--- config.mk ---
export PLATFORM = asap7
export DESIGN_NAME = gbt_tx_frame_builder
export DESIGN_NICKNAME = d
export VERILOG_FILES = /design/src/rtl/gbt_tx_frame_builder.sv
export SDC_FILE = /design/constraint.sdc
export NUM_CORES = 1
export LEC_CHECK = 0
export BUFFER_PORTS_ARGS = -buffer_cell BUFx2_ASAP7_75t_R
export CAP_MARGIN = 40
export CORE_MARGIN = 1
export CORE_UTILIZATION = 44
export CORNER = BC
export CTS_CLUSTER_SIZE = 28
export DETAILED_ROUTE_END_ITERATION = 7
export HOLD_SLACK_MARGIN = 8.0
export PLACE_DENSITY = 0.78
export SKIP_CTS_REPAIR_TIMING = 1
export SYNTH_ARGS = -nofsm -noshare
export SYNTH_HDL_FRONTEND = slang
export SYNTH_SLANG_ARGS = --single-unit
--- constraint.sdc ---
# times in ps, capacitances in fF
create_clock -name clk_ik -period 365 [get_ports clk_ik]
set_clock_uncertainty 10 [all_clocks]
set_input_delay 18.25 -clock clk_ik [delete_from_list [all_inputs] [get_ports clk_ik]]
set_output_delay 18.25 -clock clk_ik [all_outputs]
set_load 2 [all_outputs]
--- src/rtl/gbt_tx_frame_builder.sv ---
// Packs 64-bit status words into 84-bit GBT frames: SOP/DATA/TRAILER packets with rolling sequence and XOR checksum.
// One registered frame per clock, idle frames when no packet; HOLD frames cover input underrun, ABORT on link loss.
module gbt_tx_frame_builder #(
  parameter int PKT_FRAMES = 8,
  parameter int CNT_W      = 16
) (
  input  logic             clk_ik,
  input  logic             rst_irn,
  input  logic             enable_i,
  input  logic [63:0]      data_i,
  input  logic             valid_i,
  output logic             ready_o,
  output logic [83:0]      frame_o,
  output logic             sop_o,
  output logic             pkt_done_o,
  output logic             pkt_abort_o,
  output logic [CNT_W-1:0] underrun_cnt_o,
  output logic [CNT_W-1:0] abort_cnt_o
);

  localparam logic [1:0] ST_IDLE    = 2'd0;
  localparam logic [1:0] ST_DATA    = 2'd1;
  localparam logic [1:0] ST_TRAILER = 2'd2;

  localparam logic [7:0] HDR_IDLE    = 8'h00;
  localparam logic [7:0] HDR_SOP     = 8'hA5;
  localparam logic [7:0] HDR_DATA    = 8'h5A;
  localparam logic [7:0] HDR_HOLD    = 8'h3C;
  localparam logic [7:0] HDR_TRAILER = 8'hC3;
  localparam logic [7:0] HDR_ABORT   = 8'hFF;

  localparam logic [7:0] PKT_LEN = 8'(PKT_FRAMES);

  logic [1:0]       state_q, state_d;
  logic [7:0]       seq_q, seq_d;
  logic [7:0]       cnt_q, cnt_d;
  logic [63:0]      chk_q, chk_d;
  logic [CNT_W-1:0] und_q, und_d;
  logic [CNT_W-1:0] abt_q, abt_d;
  logic [83:0]      frame_q, frame_d;
  logic             sop_q, sop_d;
  logic             done_q, done_d;
  logic             abort_q, abort_d;

  logic             accept;
  logic [7:0]       hdr;
  logic [7:0]       fseq;
  logic [63:0]      pay;

  assign ready_o = enable_i & rst_irn & (state_q != ST_TRAILER);
  assign accept  = valid_i & ready_o;

  always_comb begin
    state_d = state_q;
    seq_d   = seq_q;
    cnt_d   = cnt_q;
    chk_d   = chk_q;
    und_d   = und_q;
    abt_d   = abt_q;
    hdr     = HDR_IDLE;
    fseq    = 8'h00;
    pay     = 64'h0;
    sop_d   = 1'b0;
    done_d  = 1'b0;
    abort_d = 1'b0;
    case (state_q)
      ST_IDLE: begin
        if (accept) begin
          hdr     = HDR_SOP;
          fseq    = seq_q;
          seq_d   = seq_q + 8'd1;
          pay     = data_i;
          chk_d   = data_i;
          cnt_d   = 8'd1;
          sop_d   = 1'b1;
          state_d = (PKT_FRAMES == 1) ? ST_TRAILER : ST_DATA;
        end
      end
      ST_DATA: begin
        // Link loss wins over any data or hold decision.
        if (!enable_i) begin
          hdr     = HDR_ABORT;
          abort_d = 1'b1;
          cnt_d   = 8'd0;
          chk_d   = 64'h0;
          state_d = ST_IDLE;
          if (abt_q != {CNT_W{1'b1}}) abt_d = abt_q + 1'b1;
        end else if (accept) begin
          hdr   = HDR_DATA;
          fseq  = seq_q;
          seq_d = seq_q + 8'd1;
          pay   = data_i;
          chk_d = chk_q ^ data_i;
          cnt_d = cnt_q + 8'd1;
          if (cnt_q + 8'd1 == PKT_LEN) state_d = ST_TRAILER;
        end else begin
          hdr = HDR_HOLD;
          if (und_q != {CNT_W{1'b1}}) und_d = und_q + 1'b1;
        end
      end
      ST_TRAILER: begin
        if (enable_i) begin
          hdr    = HDR_TRAILER;
          fseq   = seq_q;
          seq_d  = seq_q + 8'd1;
          pay    = chk_q;
          done_d = 1'b1;
        end else begin
          hdr     = HDR_ABORT;
          abort_d = 1'b1;
          if (abt_q != {CNT_W{1'b1}}) abt_d = abt_q + 1'b1;
        end
        cnt_d   = 8'd0;
        chk_d   = 64'h0;
        state_d = ST_IDLE;
      end
      default: state_d = ST_IDLE;
    endcase
    frame_d = {4'hF, hdr, fseq, pay};
  end

  always_ff @(posedge clk_ik or negedge rst_irn) begin
    if (!rst_irn) begin
      state_q <= ST_IDLE;
      seq_q   <= 8'h00;
      cnt_q   <= 8'h00;
      chk_q   <= 64'h0;
      und_q   <= '0;
      abt_q   <= '0;
      frame_q <= {4'hF, 80'h0};
      sop_q   <= 1'b0;
      done_q  <= 1'b0;
      abort_q <= 1'b0;
    end else begin
      state_q <= state_d;
      seq_q   <= seq_d;
      cnt_q   <= cnt_d;
      chk_q   <= chk_d;
      und_q   <= und_d;
      abt_q   <= abt_d;
      frame_q <= frame_d;
      sop_q   <= sop_d;
      done_q  <= done_d;
      abort_q <= abort_d;
    end
  end

  assign frame_o        = frame_q;
  assign sop_o          = sop_q;
  assign pkt_done_o     = done_q;
  assign pkt_abort_o    = abort_q;
  assign underrun_cnt_o = und_q;
  assign abort_cnt_o    = abt_q;

endmodule

Word level (Yosys, flattened, before mapping)
Index checks and enable logic that the tools add are counted.
{"block": "classes", "bitwise_logic": 6, "n_eq_ne": 11, "muxes": 36, "reduce_logical": 8, "add_sub_neg": 4}
{"operator": "64-bit two-way mux", "count": 6}
{"operator": "64-bit case mux with 3 select lines", "count": 2}
{"operator": "8-bit case mux with 3 select lines", "count": 4}
{"operator": "8-bit two-way mux", "count": 11}
{"operator": "64-bit bitwise XOR", "count": 1}
{"operator": "16-bit by 1-bit adder with 16-bit output, second input constant", "count": 2}
{"operator": "16-bit inequality test, second input constant", "count": 2}
{"operator": "8-bit by 1-bit adder with 8-bit output, second input constant", "count": 2}
{"operator": "3-bit AND reduction", "count": 4}
{"operator": "8-bit by 4-bit equality test with 1-bit output, second input constant", "count": 1}
{"operator": "2-bit two-way mux", "count": 4}
{"operator": "2-bit inequality test, second input constant", "count": 4}
{"operator": "7-bit two-way mux", "count": 1}
{"operator": "1-bit two-way mux", "count": 6}
{"operator": "6-bit two-way mux", "count": 1}
{"operator": "3-bit inequality test, second input constant", "count": 2}
{"operator": "2-bit case mux with 2 select lines", "count": 1}
{"operator": "4-bit AND reduction", "count": 1}
{"operator": "1-bit bitwise AND", "count": 3}
{"operator": "3-bit nonzero test", "count": 1}
{"operator": "2-bit by 1-bit equality test with 1-bit output, second input constant", "count": 1}
{"operator": "2-bit equality test, second input constant", "count": 1}
{"operator": "2-bit logical NOT", "count": 1}
{"operator": "1-bit NOT", "count": 2}
{"operator": "2-bit OR reduction", "count": 1}
{"block": "word_totals", "inputBits": 68, "wordCells": 75, "ff_bits": 197, "output_inout_bits": 120}

Longest topological paths before layout
Gate-level depths: netlist (run 1).
{"block": "logic_depth", "ltp_word": 6, "ltp_mapped": 8, "ltp_nobuf": 5}

Worst setup path after synthesis (run 1)
Ideal clock, no wire load.
{"block": "synth_path", "path_kind": "flip-flop to flip-flop", "start": "register abt_q[2] (netlist: abort_cnt_o[2])", "end": "register abt_q[15] (netlist: abort_cnt_o[15])", "required_time_ps": 339.8, "arrival_time_ps": 195.0, "stages_incl_launch_ff": 6, "path_buffers": 0, "setup_time_ps": 15.2, "synth_period_minus_slack_ps": 220.2, "setup_slack_ps": 144.8, "path_cell_list": "DFFASRHQNx1 OR4x1 OR4x1 OR5x1 OR3x1 NAND2x1"}
{"block": "synth_via", "elab_chain_cells": 2, "word_cells_on_any_way": 3, "cone_classes": "add/sub: 1; eq/ne: 1; reduce/logical: 1"}
{"element": "start: declaration", "line_no": "39", "source": "logic [CNT_W-1:0] abt_q, abt_d;"}
{"element": "start signal: assignment", "line_no": "140", "source": "abt_q <= abt_d;"}
{"element": "parallel branches: the longest is 2 deep, another holds 16-bit by 1-bit adder with 16-bit output"}
Parallel ways; which one is timed is not known.
A chain may end at the register's enable or synchronous reset.

Worst setup path after layout (run 1)
{"block": "layout_path", "start": "register state_q[1]", "end": "register chk_q[24]"}
{"block": "layout_via", "elab_chain_cells": 5, "word_cells_on_any_way": 11, "cone_classes": "eq/ne: 5; mux: 1; bitwise: 2; reduce/logical: 3"}
{"element": "start: declaration", "line_no": "34", "source": "logic [1:0] state_q, state_d;"}
{"element": "start signal: assignment", "line_no": "135", "source": "state_q <= state_d;"}
{"element": "2-bit inequality test", "line_no": "50", "source": "assign ready_o = enable_i & rst_irn & (state_q != ST_TRAILER);"}
{"element": "1-bit bitwise AND", "line_no": "50"}
{"element": "1-bit bitwise AND", "line_no": "51", "source": "assign accept = valid_i & ready_o;"}
{"element": "3-bit inequality test (no source line) or 2-bit inequality test (tied branches)"}
{"element": "3-bit AND reduction (no source line)"}
{"element": "end signal: assignment", "line_no": "138", "source": "chk_q <= chk_d;"}
{"element": "end: declaration", "line_no": "37", "source": "logic [63:0] chk_q, chk_d;"}
Parallel ways exist; a longest one is shown, timed or not.

==> results by group, run 1 <==
Worst setup path
  • Req. time, crit path: between 400 and 500 ps
  • Cell Chain, Critical Path: NAND2x2 > NOR2x2 > BUFx6f > AO21x1 > AO22x1 > AND2x2
  • Crit end category: flop
  • Worst R2R Path Depth: 6
  • Crit path kind: reg2reg
  • Crit-path max FO: 96
  • CP peak stage delay: between 60 and 70 ps
  • R2r setup slk: 49 ps
  • Crit path buf inv count: 1
  • RR Endpoint: chk_q[24]$_DFFE_PN0P_
  • WP data arrival: approximately 360 ps
  • Slowest-stage cell, CP: DFFASRHQNx1
  • FF-to-FF Start: state_q[1]$_DFFE_PN0P_
  • Worst setup SP type: flop
  • Crit path max-delay family: flip-flops

Timing
  • Period utilization: 0.867
  • Final Setup Violations: 0
  • Max-slew violation count: 0
  • Unrepaired setup endpoints after global routing: no
  • Rel. slew slack: 0.141
  • Setup TNS: 0 ps
  • Max Fclk: 3160 MHz
  • Final Hold Fails: 60
  • Minimum clock period: about 320 ps
  • Hold Slack: -19.2 ps
  • Tightest Pin Transition: approximately 270 ps

Die
  • Chip width: 19.9 um
  • Die area: 397 sq um
  • Die H: 19.9 um
  • Std cell rows: 66
  • Starting Density: 0.444
  • CORE AREA: about 320 sq um
  • I/O Pins: 188

Synth
  • Synth Instances: 965
  • Synth unique cells: 33
  • Synth area leader: DFFASRHQNx1
  • Synth Flop Type: DFFASRHQNx1
  • Ys Warns: 1
  • Post-synth top area share: 0.517
  • Syn Area/Cell: between 0.1 and 0.15 sq um
  • Area contributors post-synth: DFFASRHQNx1 (52%), AO32x1 (7.4%), OAI21x1 (6.3%)
  • Sequential share of the synthesized area: 0.517
  • Seq cells post-synth: just under 200
  • Ys async rst share: 1.00
  • Synth Cell Area: roughly 140 sq um

Pwr
  • Leak: around 0.092 uW
  • PD cells: between 10000 and 15000 mW/mm^2
  • Max IR drop VDD: around 4700 uV

Clock tree
  • Later-pin clock latency in the skew report: between 60 and 70 ps
  • CTS tree: done
  • Sink Count: slightly below 200
  • CTS max path bufs: 2
  • CTS HTree Levels: 4
  • CTS root buf: BUFx4
  • CTS Buf Count: 17
  • Worst-path clk slew: between 10 and 15 ps

Detailed routing
  • Average wire per standard cell: 1.90 um
  • Drt first pass iters: 4
  • Detailed-route wire length: about 3300 um
  • M4 WL post-DR: between 300 and 400 um
  • M3 routed WL: 1690 um
  • Via count: 11700
  • Drt via density: between 6 and 7
  • Remaining DRCs: 0
  • Max layer used: M7
  • M2 Wirelength: roughly 1100 um
  • Antenna-violating nets left: 0
  • DRT iter0 DRCs: 320

Flow run
  • Total of max-cap violations: 0

Cells and area
  • Most frequent cells in the layout: BUFx2 (473), TIEHIx1 (197), DFFASRHQNx1 (193)
  • Final nets: about 1700
  • Layout cell share with drive strength beyond 1: 0.408
  • Diode count: 0
  • Fillers: 1479
  • Non-Filler Instances: 1739
  • Commonest non-fill, non-tap cell in the layout: BUFx2
  • Layout area overhead: 34.3%

Global route
  • All-layer global routing usage: 0.0895
  • Global-route wire length before repair: about 4600 um
  • Vias in the first global route: 9325
  • Remaining Overflow, GRT: 0
  • Largest net degree at the start of global routing: 97

Min path
  • Hold Crit Depth: 3
  • Hold_sp: valid_i
  • HP Class: in2reg
  • Hold endpoint: state_q[0]$_DFFE_PN0P_

Placement
  • HPWL after DPL: 1940 um
  • Placed insts: roughly 1400
  • Gpl congestion: 0.550
  • I/O Buffers: 183

Outcome
  • Status: complete, but fails checks
  • Failing checks: negative hold slack
[flip-flops by register name, summed over array words and instances, names as in the netlist]
register	count
abort_cnt_o	16
seq_q	8
state_q	2
pkt_abort_o	1
underrun_cnt_o	16
sop_o	1
pkt_done_o	1
frame_o	76
chk_q	64
cnt_q	8
[metrics by stage]
step	instance area (sq um)	total power [uW]	worst slack (ps)	utilization
finish	190	2290	48.6	0.597
floorplan	150	1450	145	-
detailed placement	163	1590	104	0.512
CTS	169	2220	99.9	0.530
global placement	163	1580	105	0.512
global route	190	2360	64.4	0.597
[layer usage]
| metal | up-vias | track usage |
|---|---|---|
| M7 | - | 0 |
| M6 | 2 | 0 |
| M5 | 2 | 0.0310 |
| M4 | 140 | 0.0287 |
| M3 | 928 | 0.176 |
| M2 | 6316 | 0.205 |
| M1 | 4310 | - |
[how the worst max path moves through the flow]
stage | from | endpoint | cells past startpoint
after floorplan | abort_cnt_o[2]$_DFFE_PN0P_ | abort_cnt_o[15]$_DFFE_PN0P_ | 5
after global placement | state_q[0]$_DFFE_PN0P_ | abort_cnt_o[3]$_DFFE_PN0P_ | 6
after detailed placement | state_q[0]$_DFFE_PN0P_ | abort_cnt_o[3]$_DFFE_PN0P_ | 6
after CTS | state_q[0]$_DFFE_PN0P_ | abort_cnt_o[3]$_DFFE_PN0P_ | 6
after global routing | state_q[1]$_DFFE_PN0P_ | chk_q[24]$_DFFE_PN0P_ | 6
final | state_q[1]$_DFFE_PN0P_ | chk_q[24]$_DFFE_PN0P_ | 6
[synth_stat cells (3+ instances only)]
cell type / n
AND2x2: 86
AND3x1: 8
AO21x1: 75
AO22x1: 38
AO32x1: 90
AOI21x1: 4
BUFx2: 59
BUFx3: 9
DFFASRHQNx1: 193
INVx1: 187
NAND2x1: 13
NOR2x1: 15
NOR3x1: 3
OA21x2: 6
OAI21x1: 77
OR2x2: 14
OR3x1: 26
OR4x1: 16
OR5x1: 3
XNOR2x2: 20
XOR2x2: 6
[cell families (layout without fill, tap and decap cells)]
group | Yosys count | in the layout | share of synthesized area
AOI/OAI and AO/OA | 295 | 295 | 0.232
xor gates and xnor gates | 28 | 28 | 0.0319
buffers and inverters | 259 | 705 | 0.0972
DFF | 193 | 193 | 0.517
other | 1 | 197 | 0.000309
and+or+nand+nor | 189 | 189 | 0.122
[power breakdown]
part	total [uW]	internal (uW)	leakage, uW	switching (uW)
Sequential	917	800	0.0214	116
Clock	636	301	0.00452	334
Combinational	733	400	0.0663	333
[worst register-to-register path, delay by kind of cell (launching register included)]
| family | cells | stage delay (ps) |
|---|---|---|
| buf+inv | 1 | 25 |
| compound gates | 2 | 146 |
| flops | 1 | 69 |
| simple gates | 3 | 61 |
[cell type report]
cell class,instances,area (sq um),area share
tie cells,197,8.62,0.0453
inverters,187,8.18,0.0430
clock inverters,14,2.26,0.0119
repair buffers,486,35.9,0.189
well taps,132,3.85,0.0203
clock buffers,18,3.54,0.0186
multi-input cells,512,54.6,0.287
flip-flops and latches,193,73.2,0.385
(Power assumes the default switching activity.)
==> inputs of run 2 (changes only) <==
- BUFFER_PORTS_ARGS: -buffer_cell BUFx2_ASAP7_75t_R -> -buffer_cell BUFx3_ASAP7_75t_R
- CTS_CLUSTER_DIAMETER: unset -> 8
- clock period: 365 -> 355 ps (I/O delays scaled with it)
==> results by group, run 2 (synthesis results as in run 1) <==
Outcome
  • Status: complete, but fails checks (unchanged)
  • Failing checks: negative hold slack (unchanged)

Cells and area
  • Post-route cell area: 193 sq um (was 190 sq um)
  • Layout area overhead: 36.4% (was 34.3%)
  • Diode count: 0 (unchanged)
  • Max FFs per register: 76 (unchanged)
  • Final nets: 1667 (was 1662)
  • Non-Filler Instances: 1743 (was 1739)
  • Layout cell share with drive strength beyond 1: 0.410 (was 0.408)
  • Commonest non-fill, non-tap cell in the layout: BUFx2 (unchanged)
  • Most frequent cells in the layout: BUFx2 (293), TIEHIx1 (197), DFFASRHQNx1 (193) (was BUFx2 (473), TIEHIx1 (197), DFFASRHQNx1 (193))
  • Final Util: 0.606 (was 0.597)

Global route
  • Remaining Overflow, GRT: 0 (unchanged)
  • Global-route wire length before repair: 4580 um (was 4560 um)
  • Largest net degree at the start of global routing: 117 (was 97)
  • All-layer global routing usage: 0.0896 (was 0.0895)
  • Vias in the first global route: 9354 (was 9325)

Clock tree
  • Later-pin clock latency in the skew report: 66 ps (was 65 ps)
  • CTS tree: done (unchanged)
  • CTS root buf: BUFx4 (unchanged)
  • Worst-path clk slew: 14 ps (about the same)
  • CTS HTree Levels: 4 (unchanged)
  • CTS Buf Count: 17 (unchanged)
  • CTS max path bufs: 2 (unchanged)
  • Sink Count: 193 (unchanged)

Detailed routing
  • Average wire per standard cell: 1.89 um (was 1.90 um)
  • M2 Wirelength: 1040 um (was 1080 um)
  • Drt first pass iters: 4 (unchanged)
  • Drt via density: 6.66 (was 6.73)
  • Antenna-violating nets left: 0 (unchanged)
  • M4 WL post-DR: 399 um (was 395 um)
  • Via count: 11600 (was 11700)
  • M3 routed WL: 1720 um (was 1690 um)
  • Remaining DRCs: 0 (unchanged)
  • Detailed-route wire length: 3300 um (about the same)
  • DRT iter0 DRCs: 282 (was 320)

Timing
  • Hold Slack: -28.2 ps (was -19.2 ps)
  • Tightest Pin Transition: 167 ps (was 275 ps)
  • Rel. slew slack: 0.477 (was 0.141)
  • Period utilization: 0.806 (was 0.867)
  • Final Hold Fails: 150 (was 60)
  • Setup TNS: 0 ps (unchanged)
  • Max-slew violation count: 0 (unchanged)
  • Minimum clock period: 286 ps (was 316 ps)
  • Unrepaired setup endpoints after global routing: no (unchanged)
  • Max Fclk: 3500 MHz (was 3160 MHz)
  • Final Setup Violations: 0 (unchanged)

Placement
  • HPWL after DPL: 1980 um (was 1940 um)
  • Placed insts: 1419 (was 1416)
  • Placed inst area: 166 sq um (was 163 sq um)
  • I/O Buffers: 183 (unchanged)
  • Gpl congestion: 0.561 (was 0.550)

Worst setup path
  • Slowest-stage cell, CP: DFFASRHQNx1 (unchanged)
  • FF-to-FF Start: state_q[0]$_DFFE_PN0P_ (was state_q[1]$_DFFE_PN0P_)
  • Most Frequent Cell on Critical Path: AND2x2
  • CP peak stage delay: 73 ps (was 69 ps)
  • RR Endpoint: chk_q[14]$_DFFE_PN0P_ (was chk_q[24]$_DFFE_PN0P_)
  • Crit-path max FO: 57 (was 96)
  • Worst R2R Path Depth: 6 (unchanged)
  • Req. time, crit path: 403 ps (was 412 ps)
  • Cell Chain, Critical Path: XNOR2x2 > BUFx6f > AND2x2 > AO21x1 > AO22x1 > AND2x2 (was NAND2x2 > NOR2x2 > BUFx6f > AO21x1 > AO22x1 > AND2x2)
  • Crit path kind: reg2reg (unchanged)
  • WP data arrival: 334 ps (was 363 ps)
  • Crit end category: flop (unchanged)
  • R2r setup slk: 69 ps (was 49 ps)
  • Worst setup SP type: flop (unchanged)

Die
  • Chip width: 19.9 um (unchanged)
  • CORE AREA: 319 sq um (unchanged)
  • Die H: 19.9 um (unchanged)
  • I/O Pins: 188 (unchanged)
  • Die area: 397 sq um (unchanged)
  • Std cell rows: 66 (unchanged)
  • Starting Density: 0.444 (unchanged)

Flow run
  • Total of max-cap violations: 0 (unchanged)

Pwr
  • PD cells: 12200 mW/mm^2 (was 12000 mW/mm^2)
  • Max IR drop VDD: 4270 uV (was 4660 uV)
  • Leak: 0.0983 uW (was 0.0922 uW)

Min path
  • HP Class: in2async (was in2reg)
run 2: cell count changes in the layout (fill, tap and decap cells not counted), sizes merged:
cell	before	now
BUF	504	511
CKINVDC	4	1
run 2: layout make-up:
| type | instances | area [sq um] |
|---|---|---|
| Tie cell | 197 | 8.62 |
| Fill cell | 1460 | 126 |
| Clock inverter | 11 | 1.18 |
| Tap cell | 132 | 3.85 |
| Timing Repair Buffer | 491 | 39.5 |
| Sequential cell | 193 | 73.2 |
| Inverter | 187 | 8.18 |
| Clock buffer | 20 | 3.91 |
| Multi-Input combinational cell | 512 | 54.6 |
run 2: layer usage:
layer / vias to the layer above / part of all wire / track usage
M3: 943 / 0.52 / 0.180
M2: 6217 / 0.32 / 0.198
M5: 0 / 0.042 / 0.0275
M1: 4318 / - / -
M4: 136 / 0.12 / 0.0351
M7: - / 0 / 0
M6: 0 / 0 / 0
run 2: where the power goes:
part	total (uW)	switching, uW	leakage (uW)	internal [uW]
logic	778	345	0.0726	433
clock network	644	317	0.00443	327
registers	942	119	0.0214	823
total	2360	780	0.0983	1580
run 2: worst max-delay path by stage:
stage | from | to | slack (ps) | depth (start not counted)
5_1_grt | state_q[1]$_DFFE_PN0P_ | chk_q[20]$_DFFE_PN0P_ | 53 | 7
4_1_cts | state_q[0]$_DFFE_PN0P_ | cnt_q[2]$_DFFE_PN0P_ | 72 | 6
3_5_place_dp | state_q[0]$_DFFE_PN0P_ | cnt_q[2]$_DFFE_PN0P_ | 76 | 6
3_3_place_gp | state_q[0]$_DFFE_PN0P_ | cnt_q[4]$_DFFE_PN0P_ | 80 | 6
2_1_floorplan | abort_cnt_o[2]$_DFFE_PN0P_ | abort_cnt_o[15]$_DFFE_PN0P_ | 135 | 5
6_report | state_q[0]$_DFFE_PN0P_ | chk_q[14]$_DFFE_PN0P_ | 69 | 6
run 2: metrics by stage:
stage	power (uW)	hold WS (ps)	setup WS, ps
after CTS	2300	-47.3	72.0
after floorplan	1490	-9.15	135
after global placement	1650	23.2	80.2
after global routing	2440	-31.0	52.8
after detailed placement	1660	23.3	76.3
final	2360	-28.2	68.9
run 2: critical path, delay by kind of cell (launching register included):
kind                      cells  cell delay (ps)
DFF                           1               73
xor gates and xnor gates      1               39
and+or+nand+nor               2               53
AOI/OAI and AO/OA             2               35
buffers and inverters         1               18
==> inputs of run 3 (changes only) <==
- clock period: 355 -> 280 ps (I/O delays scaled with it)
==> results by group, run 3 (synthesis results as in run 1) <==
Outcome
  • Status: complete, but fails checks (unchanged)
  • Failing checks: negative hold slack, max-slew violations (was negative hold slack)

Worst setup path
  • Crit path kind: reg2reg (unchanged)
  • Worst setup SP type: flop (unchanged)
  • WP data arrival: 320 ps (was 334 ps)
  • Crit-path max FO: 77 (was 57)
  • Crit end category: flop (unchanged)
  • Req. time, crit path: 330 ps (was 403 ps)

Timing
  • Max Fclk: 3700 MHz (was 3500 MHz)
  • Unrepaired setup endpoints after global routing: no (unchanged)
  • Max-slew violation count: 5 (was 0)
  • Period utilization: 0.966 (was 0.806)
  • Hold Slack: -41.1 ps (was -28.2 ps)
  • Final Hold Fails: 112 (was 150)
  • Final Setup Violations: 0 (unchanged)
  • Tightest Pin Transition: 321 ps (was 167 ps)
  • Minimum clock period: 271 ps (was 286 ps)
  • Rel. slew slack: -0.00275 (was 0.477)
  • Setup TNS: 0 ps (unchanged)

Detailed routing
  • M4 WL post-DR: 398 um (was 399 um)
  • Remaining DRCs: 0 (unchanged)
  • Drt via density: 6.77 (was 6.66)
  • Detailed-route wire length: 3400 um (was 3300 um)
  • M3 routed WL: 1770 um (was 1720 um)
  • DRT iter0 DRCs: 304 (was 282)
  • Drt first pass iters: 4 (unchanged)
  • Average wire per standard cell: 1.94 um (was 1.89 um)
  • Via count: 11800 (was 11600)
  • M2 Wirelength: 1090 um (was 1040 um)
  • Antenna-violating nets left: 0 (unchanged)

Cells and area
  • Post-route cell area: 194 sq um (was 193 sq um)
  • Commonest non-fill, non-tap cell in the layout: BUFx2 (unchanged)
  • Final nets: 1672 (was 1667)
  • Most frequent cells in the layout: BUFx2 (293), TIEHIx1 (197), BUFx3 (195) (was BUFx2 (293), TIEHIx1 (197), DFFASRHQNx1 (193))
  • Diode count: 0 (unchanged)
  • Layout cell share with drive strength beyond 1: 0.412 (was 0.410)
  • Layout area overhead: 37.1% (was 36.4%)
  • Non-Filler Instances: 1749 (was 1743)
  • Fillers: 1412 (was 1460)
  • Max FFs per register: 76 (unchanged)

Clock tree
  • Sink Count: 193 (unchanged)
  • CTS HTree Levels: 4 (unchanged)
  • CTS max path bufs: 2 (unchanged)
  • CTS root buf: BUFx4 (unchanged)
  • Later-pin clock latency in the skew report: 66 ps (about the same)
  • CTS tree: done (unchanged)
  • CTS Buf Count: 17 (unchanged)
  • Worst-path clk slew: 20 ps (was 14 ps)

Die
  • Die H: 19.9 um (unchanged)
  • CORE AREA: 319 sq um (unchanged)
  • Die area: 397 sq um (unchanged)
  • Starting Density: 0.444 (unchanged)
  • I/O Pins: 188 (unchanged)
  • Std cell rows: 66 (unchanged)
  • Chip width: 19.9 um (unchanged)

Pwr
  • Final total power: 3050 uW (was 2360 uW)
  • Max IR drop VDD: 5510 uV (was 4270 uV)
  • Leak: 0.0986 uW (was 0.0983 uW)
  • PD cells: 15700 mW/mm^2 (was 12200 mW/mm^2)

Global route
  • Global-route wire length before repair: 4590 um (was 4580 um)
  • Vias in the first global route: 9490 (was 9354)
  • All-layer global routing usage: 0.0898 (was 0.0896)
  • Remaining Overflow, GRT: 0 (unchanged)
  • Largest net degree at the start of global routing: 89 (was 117)

Flow run
  • Total of max-cap violations: 0 (unchanged)

Min path
  • HP Class: in2async (unchanged)

Placement
  • Placed insts: 1424 (was 1419)
  • HPWL after DPL: 1980 um (about the same)
  • Placed inst area: 167 sq um (was 166 sq um)
  • Gpl congestion: 0.557 (was 0.561)
  • I/O Buffers: 183 (unchanged)
[run 3: cell count changes in the layout (fill, tap and decap cells not counted), moves of 2 or more]
cell          change
INVx3             -5
CKINVDCx5p33      +2
INVx5             +2
BUFx3             +5
BUFx16f           -2
[run 3: final timing paths]
check                      slack (ps)                           start                        endpoint  depth (start not counted)
max in group asynchronous         195                         rst_irn           frame_o[17]$_DFF_PN0_                          2
min                               -41                         rst_irn           frame_o[76]$_DFF_PN0_                          2
min reg2reg                        31  underrun_cnt_o[15]$_DFFE_PN0P_  underrun_cnt_o[15]$_DFFE_PN0P_                          1
min in group clk_ik               -31                        enable_i           frame_o[76]$_DFF_PN0_                          2
max reg2reg                         9          state_q[1]$_DFFE_PN0P_            chk_q[7]$_DFFE_PN0P_                          6
max                                 9          state_q[1]$_DFFE_PN0P_            chk_q[7]$_DFFE_PN0P_                          6
[run 3: through the flow]
stage          setup slack [ps]   util  hold WS [ps]
6_report                   9.39  0.609         -41.1
3_5_place_dp               41.6  0.523          19.4
3_3_place_gp               45.9  0.523          19.4
5_1_grt                    5.06  0.609         -40.8
4_1_cts                    35.2  0.542         -53.5
2_1_floorplan              59.8      -         -12.9
[run 3: layout make-up]
cell class / count / area (sq um) / area share
tie: 197 / 8.62 / 0.0444
tap: 132 / 3.85 / 0.0198
clock buffer: 19 / 3.78 / 0.0195
sequential: 193 / 73.2 / 0.377
inverter: 187 / 8.18 / 0.0421
timing repair buffer: 496 / 39.5 / 0.204
multi-input combinational: 512 / 54.6 / 0.281
clock inverter: 13 / 2.42 / 0.0125
[run 3: metal layers]
layer,GRT usage,vias up,share of wire
M1,-,4330,-
M2,0.202,6429,0.32
M3,0.183,943,0.52
M4,0.0313,139,0.12
M5,0.0232,0,0.041
M6,0,0,0
M7,0,-,0
[run 3: power breakdown]
part	internal, uW	total, uW	switching [uW]
clock	416	861	445
sequential	1040	1190	150
combinational	549	991	442
[run 3: critical path, stage by stage (launching register included)]
cell         delay [ps]
DFFASRHQNx1          57
XNOR2x2              34
BUFx6f               21
AND2x2               39
AO21x1               16
AO22x1               20
AND2x2               14
